**config.mk**
```make
export PLATFORM = asap7
export DESIGN_NAME = toy_bus_core_initiator
export DESIGN_NICKNAME = d
export VERILOG_FILES = /design/src/rtl/toy_bus_core_initiator.sv
export SDC_FILE = /design/constraint.sdc
export NUM_CORES = 1
export LEC_CHECK = 0
export BUFFER_PORTS_ARGS = -buffer_cell BUFx2_ASAP7_75t_R
export CORE_AREA = 1.5 1.5 40.3 40.5
export CORNER = WC
export DETAILED_ROUTE_END_ITERATION = 7
export DIE_AREA = 0 0 41.8 42
export HOLD_SLACK_MARGIN = 8.0
export SLEW_MARGIN = 20
export SYNTH_ARGS = -nofsm -noshare
export SYNTH_HDL_FRONTEND = slang
export SYNTH_SLANG_ARGS = --single-unit
```
**constraint.sdc**
```tcl
# times in ps, capacitances in fF
create_clock -name clk -period 3530 [get_ports clk]
set_input_delay 353 -clock clk [delete_from_list [all_inputs] [get_ports clk]]
set_output_delay 353 -clock clk [all_outputs]
set_load 0.5 [all_outputs]
```
**src/rtl/toy_bus_core_initiator.sv**
```systemverilog
// Core-to-bus initiator: one-entry request and response registers with outstanding-read tracking.
// Optional read watchdog is compiled in when TOY_BUS_INIT_TIMEOUT_EN is defined.
module toy_bus_core_initiator #(
  parameter logic [3:0]  NODE_ID   = 4'd1,
  parameter logic [3:0]  TGT_ID    = 4'd0,
  parameter int unsigned MAX_OUTST = 4
) (
  input  logic         clk,
  input  logic         rst,
  input  logic         core_req_vld,
  output logic         core_req_rdy,
  input  logic [31:0]  core_req_addr,
  input  logic         core_req_wr,
  input  logic [255:0] core_req_wdata,
  input  logic [31:0]  core_req_strb,
  input  logic [9:0]   core_req_tag,
  output logic         core_rsp_vld,
  input  logic         core_rsp_rdy,
  output logic [255:0] core_rsp_rdata,
  output logic [9:0]   core_rsp_tag,
  output logic         out0_req_vld,
  input  logic         out0_req_rdy,
  output logic [31:0]  out0_req_addr,
  output logic [31:0]  out0_req_strb,
  output logic [255:0] out0_req_data,
  output logic         out0_req_opcode,
  output logic [3:0]   out0_req_src_id,
  output logic [3:0]   out0_req_tgt_id,
  output logic [9:0]   out0_req_sideband,
  input  logic         out0_ack_vld,
  output logic         out0_ack_rdy,
  input  logic         out0_ack_opcode,
  input  logic [255:0] out0_ack_data,
  input  logic [9:0]   out0_ack_sideband,
  input  logic [3:0]   out0_ack_src_id,
  input  logic [3:0]   out0_ack_tgt_id,
  output logic         err_unexp,
  output logic         timeout_err
);

  localparam logic [3:0] MaxOutst = MAX_OUTST[3:0];

  logic         reqVld_q;
  logic [31:0]  reqAddr_q;
  logic [31:0]  reqStrb_q;
  logic [255:0] reqData_q;
  logic         reqOpcode_q;
  logic [9:0]   reqTag_q;
  logic         rspVld_q;
  logic [255:0] rspData_q;
  logic [9:0]   rspTag_q;
  logic [3:0]   outstCnt_q;
  logic [3:0]   outstCnt_d;
  logic         errUnexp_q;
  logic         reqLoad;
  logic         readInc;
  logic         ackAccept;
  logic         ackMatch;
  logic         unusedAckBits;

  assign unusedAckBits = ^{out0_ack_opcode, out0_ack_src_id};

  assign core_req_rdy = (!reqVld_q || out0_req_rdy) && (core_req_wr || (outstCnt_q < MaxOutst));
  assign reqLoad      = core_req_vld && core_req_rdy;
  assign readInc      = reqLoad && !core_req_wr;

  // An ack only counts if it is ours and some read is (or is just becoming) outstanding.
  assign out0_ack_rdy = !rspVld_q || core_rsp_rdy;
  assign ackAccept    = out0_ack_vld && out0_ack_rdy;
  assign ackMatch     = ackAccept && (out0_ack_tgt_id == NODE_ID) &&
                        ((outstCnt_q != 4'd0) || readInc);

  always_comb begin
    outstCnt_d = outstCnt_q;
    case ({readInc, ackMatch})
      2'b10:   outstCnt_d = outstCnt_q + 4'd1;
      2'b01:   outstCnt_d = outstCnt_q - 4'd1;
      default: outstCnt_d = outstCnt_q;
    endcase
  end

  always_ff @(posedge clk or posedge rst) begin
    if (rst) begin
      reqVld_q    <= 1'b0;
      reqAddr_q   <= '0;
      reqStrb_q   <= '0;
      reqData_q   <= '0;
      reqOpcode_q <= 1'b0;
      reqTag_q    <= '0;
      rspVld_q    <= 1'b0;
      rspData_q   <= '0;
      rspTag_q    <= '0;
      outstCnt_q  <= '0;
      errUnexp_q  <= 1'b0;
    end else begin
      if (reqLoad) begin
        reqVld_q    <= 1'b1;
        reqAddr_q   <= core_req_addr;
        reqStrb_q   <= core_req_strb;
        reqData_q   <= core_req_wdata;
        reqOpcode_q <= core_req_wr;
        reqTag_q    <= core_req_tag;
      end else if (out0_req_rdy) begin
        reqVld_q <= 1'b0;
      end
      if (ackMatch) begin
        rspVld_q  <= 1'b1;
        rspData_q <= out0_ack_data;
        rspTag_q  <= out0_ack_sideband;
      end else if (core_rsp_rdy) begin
        rspVld_q <= 1'b0;
      end
      outstCnt_q <= outstCnt_d;
      errUnexp_q <= ackAccept && !ackMatch;
    end
  end

  assign out0_req_vld      = reqVld_q;
  assign out0_req_addr     = reqAddr_q;
  assign out0_req_strb     = reqStrb_q;
  assign out0_req_data     = reqData_q;
  assign out0_req_opcode   = reqOpcode_q;
  assign out0_req_sideband = reqTag_q;
  assign out0_req_src_id   = NODE_ID;
  assign out0_req_tgt_id   = TGT_ID;
  assign core_rsp_vld      = rspVld_q;
  assign core_rsp_rdata    = rspData_q;
  assign core_rsp_tag      = rspTag_q;
  assign err_unexp         = errUnexp_q;

`ifdef TOY_BUS_INIT_TIMEOUT_EN
  logic [15:0] toCnt_q;
  logic        timeoutErr_q;

  // Watchdog runs only while reads are outstanding and no matching ack arrives.
  always_ff @(posedge clk or posedge rst) begin
    if (rst) begin
      toCnt_q      <= '0;
      timeoutErr_q <= 1'b0;
    end else begin
      if (ackMatch || (outstCnt_q == 4'd0)) begin
        toCnt_q <= '0;
      end else begin
        toCnt_q <= toCnt_q + 16'd1;
      end
      if (toCnt_q == 16'd1024) begin
        timeoutErr_q <= 1'b1;
      end
    end
  end

  assign timeout_err = timeoutErr_q;
`else
  assign timeout_err = 1'b0;
`endif

endmodule

```
# Word-level counts from Yosys, hierarchy flattened
# Cells that the tools add are included.
# totals
elab_cells	41
in_bits	612
output_inout_bits	611
ff_bits	604
# op_classes
reduce_logical	19
n_addsub	2
eq_ne	3
magnitude_cmp	1
mux	5
# op_table
operator	count
4-bit one-hot mux with 2 select lines	1
1-bit logical AND	7
2-bit nonzero test	3
4-bit by 1-bit adder with 4-bit output (second input constant)	1
4-bit by 1-bit equality test with 1-bit output (second input constant)	1
1-bit zero test	4
1-bit logical OR	4
4-bit by 3-bit < comparator with 1-bit output (second input constant)	1
1-bit 2-to-1 mux	4
4-bit nonzero test	1
4-bit by 1-bit subtractor with 4-bit output (second input constant)	1
2-bit by 1-bit equality test with 1-bit output (second input constant)	1
2-bit equality test (second input constant)	1

# Longest topological paths before layout
# Gate-level depths: netlist of run 1.
# depth
word_depth	9
mapped_depth	9
mapped_depth_nobuf	9

# Least setup slack after synthesis of run 1
# Ideal clock, no wire load.
# synth_timing
path_type	input port to output port
start	input port core_req_wr
end	output port core_req_rdy
n_path_buf	3
required_ps	3177.0
path_stages	5
arrival_time_ps	542.6
setup_slack_ps	2634.4
cell_sequence	AO21x1 OA21x2 BUFx2 BUFx2 BUFx2
# synth_via
elab_chain_cells	2
# synth_lines
element	line	text
start, declared	13	input logic core_req_wr,
1-bit logical OR	63	assign core_req_rdy = (!reqVld_q || out0_req_rdy) && (core_req_wr || (outstCnt_q < MaxOutst));
1-bit logical AND	63	
end, declared	11	output logic core_req_rdy,
# Every way passes these cells.

# Final worst setup path of run 1
# layout_timing
start	input port core_rsp_rdy
end	register rspData_q[142] (netlist: core_rsp_rdata[142])
# layout_via
elab_chain_cells	4
# layout_lines
element	line	text
start, declared	18	input logic core_rsp_rdy,
1-bit logical OR	68	assign out0_ack_rdy = !rspVld_q || core_rsp_rdy;
1-bit logical AND	69	assign ackAccept = out0_ack_vld && out0_ack_rdy;
1-bit logical AND (2 in series)	70	assign ackMatch = ackAccept && (out0_ack_tgt_id == NODE_ID) &&
end signal, assigned	108	rspData_q <= out0_ack_data;
end, declared	50	logic [255:0] rspData_q;
# Every way passes these cells.
# A chain may end at the register's enable or synchronous reset.

==> run_results.csv, run 1 <==
group,metric,value,unit
worst_setup_path,crit_buf_inv,5,
synth,ys_ff_latch,604,
sta,fmaxAchievable,0.817,GHz
worst_setup_path,cp_max_fo,75,
floorplanning,fp-row-count,144,
min_path,hold_path_end,"out0_req_opcode",
route,m2_length,4500,um
sta,holdWs,84.9,ps
worst_setup_path,critPathLaunchType,"primary input",
power_and_ir_drop,ir_drop,0.338,mV
worst_setup_path,timing.rr.start,"core_rsp_vld",
power_and_ir_drop,powerDensity,931,nW/um^2
clock_network,cts-root-buf,"BUFx8",
finish,antenna_cells,0,
clock_network,numCtsBuffers,39,
worst_setup_path,critPathMostFrequentCell,"BUFx5",
route,dr_wl_m4,2910,um
place,portBuffers,1208,
sta,tightestPinTransition,245,ps
outcome,run_status,"complete, no violations",
floorplanning,initial_utilization,0.258,
worst_setup_path,worstSetupPathDepth,9,
worst_setup_path,worstPathRequired,3632,ps
route,drtAntennaViolNets,0,
route,drt-pass1-iter-count,4,
worst_setup_path,slowest_delay,146,ps
grt,grt_pass1_vias,27300,
min_path,min_path_cells,1,
place,dp.cells,4650,
sta,setup_viol_count_final,0,
worst_setup_path,path_delay_family,"buffers and inverters",
worst_setup_path,cp-end-kind,"flop",
floorplanning,dieArea,1760,um^2
grt,grt_pass1_wl,20100,um
floorplanning,boundaryPins,1223,
finish,nets,4947,
finish,drive_above_1_share,0.440,
route,drcViolationCount,0,
route,avgRoutedWirePerCell,3.13,um
worst_setup_path,criticalPathCategory,"in2reg",
clock_network,cts.sinks,604,
sta,period_share,0.347,
route,vias,30900,
sta,hold_viol_final,0,
sta,relSlewSlack,0.236,
worst_setup_path,rr_worst_depth,8,
worst_setup_path,slowest_stage,"BUFx3",
synth,yosysUniqueCellTypes,23,
clock_network,clk_pin_slew,23,ps
floorplanning,die_w,41.8,um
finish,area_growth,33.2,%
clock_network,ctsResizeCount,0,
finish,fin_cells,4723,
clock_network,cts_setup_buffers,0,
floorplanning,coreArea,1510,um^2
place,gp_congestion,0.652,
route,wl,14800,um
finish,finalInstanceArea,518,um^2
synth,synth_cells,2612,
grt,grt_max_degree,91,
clock_network,clockBufferDepth,3,
worst_setup_path,critPathArrivalTime,1326,ps
route,wl_m3,5790,um
sta,grt_setup_unrepaired,"no",
place,placed_area,501,um^2
flow_run,drv_cap,0,
clock_network,clock_latency,140,ps
worst_setup_path,r2r-end,"core_rsp_rdata[142]",
sta,drv_slew,0,
clock_network,ctsHoldBuffers,0,
worst_setup_path,r2r_setup_slack,2435,ps
synth,seq_area_frac_synth,0.589,
clock_network,cts_tree,"built",
synth,mappedNetlistArea,389,um^2
route,drt_iter0_markers,706,
grt,grt_util_all_layers,0.0965,
sta,layout_min_cycle_time,1224,ps
min_path,min_path_type,"reg2reg",
sta,clock_skew,13.3,ps
worst_setup_path,worstPathCellList,"BUFx2 -> OAI21x1 -> OR5x1 -> AO21x2 -> BUFx6f -> BUFx5 -> BUFx5 -> BUFx3 -> OA21x2",
clock_network,h-tree-depth,2,
synth,synth_area_per_cell,0.149,um^2
min_path,min-delay-start,"out0_req_opcode",
route,vias_per_cell,6.54,
grt,overflow,0,
power_and_ir_drop,p_leak,4.72,uW
place,dp_hpwl,11700,um
synth,synth_warnings,1,
floorplanning,die_h,42,um
finish,fin_util,0.344,
sta,setup_tns,0,ps
[worst max-delay path by stage]
stage / from / to / slack, ps
after floorplan: rst / core_rsp_rdata[0] / 204
after global placement: core_rsp_rdy / core_rsp_rdata[140] / 2196
after detailed placement: core_rsp_rdy / core_rsp_rdata[142] / 2199
after CTS: core_rsp_rdy / core_rsp_rdata[142] / 2347
after global routing: core_rsp_rdy / core_rsp_rdata[142] / 2273
final: core_rsp_rdy / core_rsp_rdata[142] / 2306
[Yosys cell counts (all sizes together)]
| cell type | instances | area, um^2 |
|---|---|---|
| OA211 | 1 | 0.117 |
| OAI21 | 3 | 0.350 |
| NAND2 | 270 | 23.6 |
| AOI21 | 1 | 0.117 |
| NAND3 | 1 | 0.160 |
| OR5 | 1 | 0.117 |
| AND4 | 2 | 0.204 |
| BUF | 179 | 17.5 |
| AND3 | 3 | 0.262 |
| TIELO | 1 | 0.0437 |
| OR3 | 1 | 0.0875 |
| XNOR2 | 2 | 0.321 |
| AO21 | 334 | 29.2 |
| DFFASRHQN | 604 | 229 |
| INV | 608 | 26.6 |
| FA | 1 | 0.204 |
| OA21 | 597 | 60.9 |
| TIEHI | 1 | 0.0437 |
| OR2 | 1 | 0.0875 |
| NOR2 | 1 | 0.0875 |
[cells by family after synthesis]
kind of cell               count (synthesis)  share of synthesized area
AOI/OAI and AO/OA                        936                      0.233
adders and majority gates                  1                   0.000525
and+or+nand+nor                          280                     0.0633
other                                      2                   0.000225
buffers and inverters                    787                      0.113
DFF                                      604                      0.589
xor gates and xnor gates                   2                   0.000825
[layer usage]
layer	global-route usage	vias up	part of all wire
M5	0.0567	4	0.11
M1	-	10900	-
M7	0	-	0
M2	0.180	16600	0.30
M6	0	0	0
M4	0.0878	780	0.20
M3	0.161	2600	0.39
[flip-flops by register name, summed over array words and instances (netlist names), 4 cells and up]
| signal | count |
|---|---|
| out0_req_addr | 32 |
| outstCnt_q | 4 |
| core_rsp_rdata | 256 |
| out0_req_data | 256 |
| out0_req_strb | 32 |
| core_rsp_tag | 10 |
| out0_req_sideband | 10 |
[report_power, final]
group | total [uW] | internal, uW | switching (uW)
Combinational | 149 | 82.1 | 64.3
Sequential | 205 | 187 | 16.0
Clock | 128 | 67.5 | 60.5
[placed cells by master, fill, tap and decap left out, drive strengths merged]
| master | instances |
|---|---|
| AO21 | 334 |
| AOI21 | 1 |
| NOR2 | 1 |
| OR2 | 1 |
| OR3 | 1 |
| BUF | 1303 |
| XNOR2 | 2 |
| OR5 | 1 |
| OA21 | 597 |
| NAND2 | 270 |
| OAI21 | 3 |
| INV | 621 |
| CKINVDC | 2 |
| AND3 | 3 |
| NAND3 | 1 |
| FA | 1 |
| DFFASRHQN | 604 |
| AND4 | 2 |
| OA211 | 1 |
| TIEHI | 605 |
| TIELO | 8 |
[layout make-up]
cell class	count	area, um^2
fillers	7282	989
flip-flops and latches	604	229
multi-input cells	1219	116
repair buffers	1249	93.4
tie cells	613	26.8
inverters	608	26.6
clock buffers	54	14.2
well taps	361	10.5
clock inverters	15	1.81
[metrics by stage]
stage	power, uW	setup slack, ps
2_1_floorplan	304	204
3_3_place_gp	357	2196
3_5_place_dp	358	2199
4_1_cts	487	2347
5_1_grt	501	2273
6_report	482	2306
Note: power is estimated with default switching activity, not from simulation.
==> inputs of run 2 (changes only) <==
Settings changed: ABC_AREA set to 1, CORE_AREA 1.5 1.5 40.3 40.5 to 1.5 1.5 39.8 40, DIE_AREA 0 0 41.8 42 to 0 0 41.3 41.5.
Clock period 3530 ps to 1160 ps, I/O delays scaled along.
==> run 2 against run 1 <==
Against the previous run:
- via count rose by 5.3%
- clock power rose to 3.0 times the previous value
- count of clock-buffer cells in the layout rose by 2
- largest cell class unchanged
- first-iteration DRC count rose by 13%
==> run_results.csv, run 2 <==
group,metric,value,unit
grt,grt_max_degree,88,
synth,synth-async-reset-ratio,1.00,
finish,drive_above_1_share,0.428,
finish,antenna_cells,0,
clock_network,cts_tree,"built",
grt,overflow,0,
flow_run,drv_cap,0,
synth,yosysUniqueCellTypes,23,
synth,synth_area_per_cell,0.146,um^2
place,dp.cells,4657,
floorplanning,boundaryPins,1223,
clock_network,h-tree-depth,2,
grt,grt_util_all_layers,0.0904,
finish,nets,5560,
sta,layout_min_cycle_time,760,ps
clock_network,cts-root-buf,"BUFx8",
sta,fmaxAchievable,1.32,GHz
sta,grt_setup_unrepaired,"no",
power_and_ir_drop,p_leak,5.08,uW
power_and_ir_drop,p_int,1190,uW
min_path,min_path_type,"in2async",
route,m2_length,4460,um
synth,synth_warnings,1,
synth,seq_area_frac_synth,0.604,
worst_setup_path,cp-end-kind,"flop",
worst_setup_path,worstPathRequired,1260,ps
sta,holdWs,27.4,ps
floorplanning,die_w,41.3,um
grt,grt_pass1_vias,29200,
synth,synth.top_cell.area_share,0.604,
route,wl_m3,5570,um
floorplanning,die_h,41.5,um
clock_network,clockBufferDepth,3,
clock_network,cts.sinks,604,
route,vias_per_cell,6.10,
finish,layout_commonest_cell,"BUFx2",
sta,setup_viol_count_final,0,
synth,yosysTopAreaCell,"DFFASRHQNx1",
clock_network,numCtsBuffers,38,
synth,mappedNetlistArea,379,um^2
floorplanning,initial_utilization,0.258,
finish,area_growth,46.9,%
clock_network,clk_pin_slew,25,ps
sta,relSlewSlack,0.134,
grt,grt_pass1_wl,19000,um
finish,final_cell_mix,"BUFx2, INVx1, TIEHIx1",
power_and_ir_drop,combPwrFrac,0.352,
outcome,run_status,"complete, no violations",
route,drcViolationCount,0,
floorplanning,coreArea,1470,um^2
worst_setup_path,cp_max_fo,70,
route,drt_iter0_markers,800,
place,placed_area,496,um^2
finish,finalInstanceArea,557,um^2
power_and_ir_drop,power.switching,549,uW
floorplanning,dieArea,1710,um^2
power_and_ir_drop,clockPowerShare,0.219,
place,gp_congestion,0.623,
route,drtAntennaViolNets,0,
synth,ys_top_cells_by_area,"DFFASRHQNx1, NOR2x1, AO21x1, INVx1, AO21x2",
sta,drv_slew,0,
finish,fillers,7065,
worst_setup_path,criticalPathCategory,"reg2reg",
route,dr_wl_m4,2350,um
sta,clock_skew,16.4,ps
power_and_ir_drop,p_sw_frac,0.314,
worst_setup_path,critPathArrivalTime,860,ps
sta,setup_tns,0,ps
sta,tightestPinTransition,277,ps
route,drt-pass1-iter-count,4,
power_and_ir_drop,ir_drop,2.35,mV
finish,fin_cells,5331,
place,portBuffers,1208,
synth,ys_ff_latch,604,
worst_setup_path,critPathLaunchType,"flop",
clock_network,ctsResizeCount,0,
finish,fin_util,0.379,
synth,synth_most_common_cell,"INVx1",
sta,period_share,0.655,
clock_network,clock_latency,139,ps
route,avgRoutedWirePerCell,2.54,um
floorplanning,fp-row-count,142,
sta,hold_viol_final,0,
place,dp_hpwl,10800,um
synth,synth_cells,2590,
route,vias,32500,
route,wl,13500,um
power_and_ir_drop,powerDensity,3140,nW/um^2
synth,ys.flop_type,"DFFASRHQNx1",
power_and_ir_drop,seq_power_share,0.429,
synth,synth_common_cells,"INVx1, DFFASRHQNx1, NOR2x1",
==> run 2: cell type report <==
class | count | area (um^2) | share of cell area
clock buffers | 56 | 14.2 | 0.0255
clock inverters | 12 | 1.39 | 0.00249
inverters | 615 | 27.0 | 0.0486
multi-input cells | 1226 | 111 | 0.200
flip-flops and latches | 604 | 229 | 0.411
well taps | 356 | 10.4 | 0.0186
tie cells | 613 | 26.8 | 0.0481
repair buffers | 1849 | 137 | 0.246
==> run 2: power groups by stage <==
| stage | registers, uW | logic, uW | clock network (uW) |
|---|---|---|---|
| 2_1_floorplan | 744 | 334 | 0 |
| 3_3_place_gp | 755 | 583 | 0 |
| 3_5_place_dp | 754 | 587 | 0 |
| 4_1_cts | 749 | 619 | 390 |
| 5_1_grt | 758 | 654 | 405 |
| 6_report | 749 | 614 | 383 |
==> run 2: logic make-up after synthesis <==
logic type	count (synthesis)	synth area share
simple gates	610	0.141
xor+xnor	5	0.00211
compound gates	610	0.149
buf+inv	758	0.103
flops	604	0.604
other cells	2	0.000231
fa+ha+maj	1	0.000538
==> run 2: final timing paths <==
check	start	slack, ps	depth (start not counted)	to
worst max-delay path	outstCnt_q[2]	400	9	out0_req_data[122]
worst min-delay path	rst	27	3	core_rsp_rdata[62]
worst max register to register	outstCnt_q[2]	400	9	out0_req_data[122]
worst min register to register	out0_req_opcode	108	2	out0_req_opcode
max in group asynchronous	rst	767	5	core_rsp_rdata[173]
min in group clk	core_req_addr[5]	27	3	out0_req_addr[5]
==> run 2: what timing repair did <==
item,CTS,global route
setup buffers,0,0
hold buffers,597,3
hold endpoints to repair,651,3
==> run 2: critical path, stage by stage, from the launching register on <==
cell and delay, ps:
DFFASRHQNx1 113, AOI21x1 48, NOR3x2 31, BUFx5 91, BUFx5 119, BUFx6f 62, BUFx24 46, BUFx16f 54
NOR2x1 23, AO21x1 27
==> run 2: stage by stage <==
stage	worst slack (ps)	power, uW
2_1_floorplan	69.0	1080
3_3_place_gp	430	1340
3_5_place_dp	431	1340
4_1_cts	450	1760
5_1_grt	385	1820
6_report	400	1750
==> run 2: per-layer routing <==
| metal | vias to the layer above | GRT usage | share of wire |
|---|---|---|---|
| M1 | 11700 | - | - |
| M2 | 17200 | 0.190 | 0.33 |
| M3 | 2785 | 0.158 | 0.41 |
| M4 | 717 | 0.0629 | 0.17 |
| M5 | 12 | 0.0415 | 0.084 |
| M6 | 0 | 0 | 0.00037 |
| M7 | - | 0 | 0 |
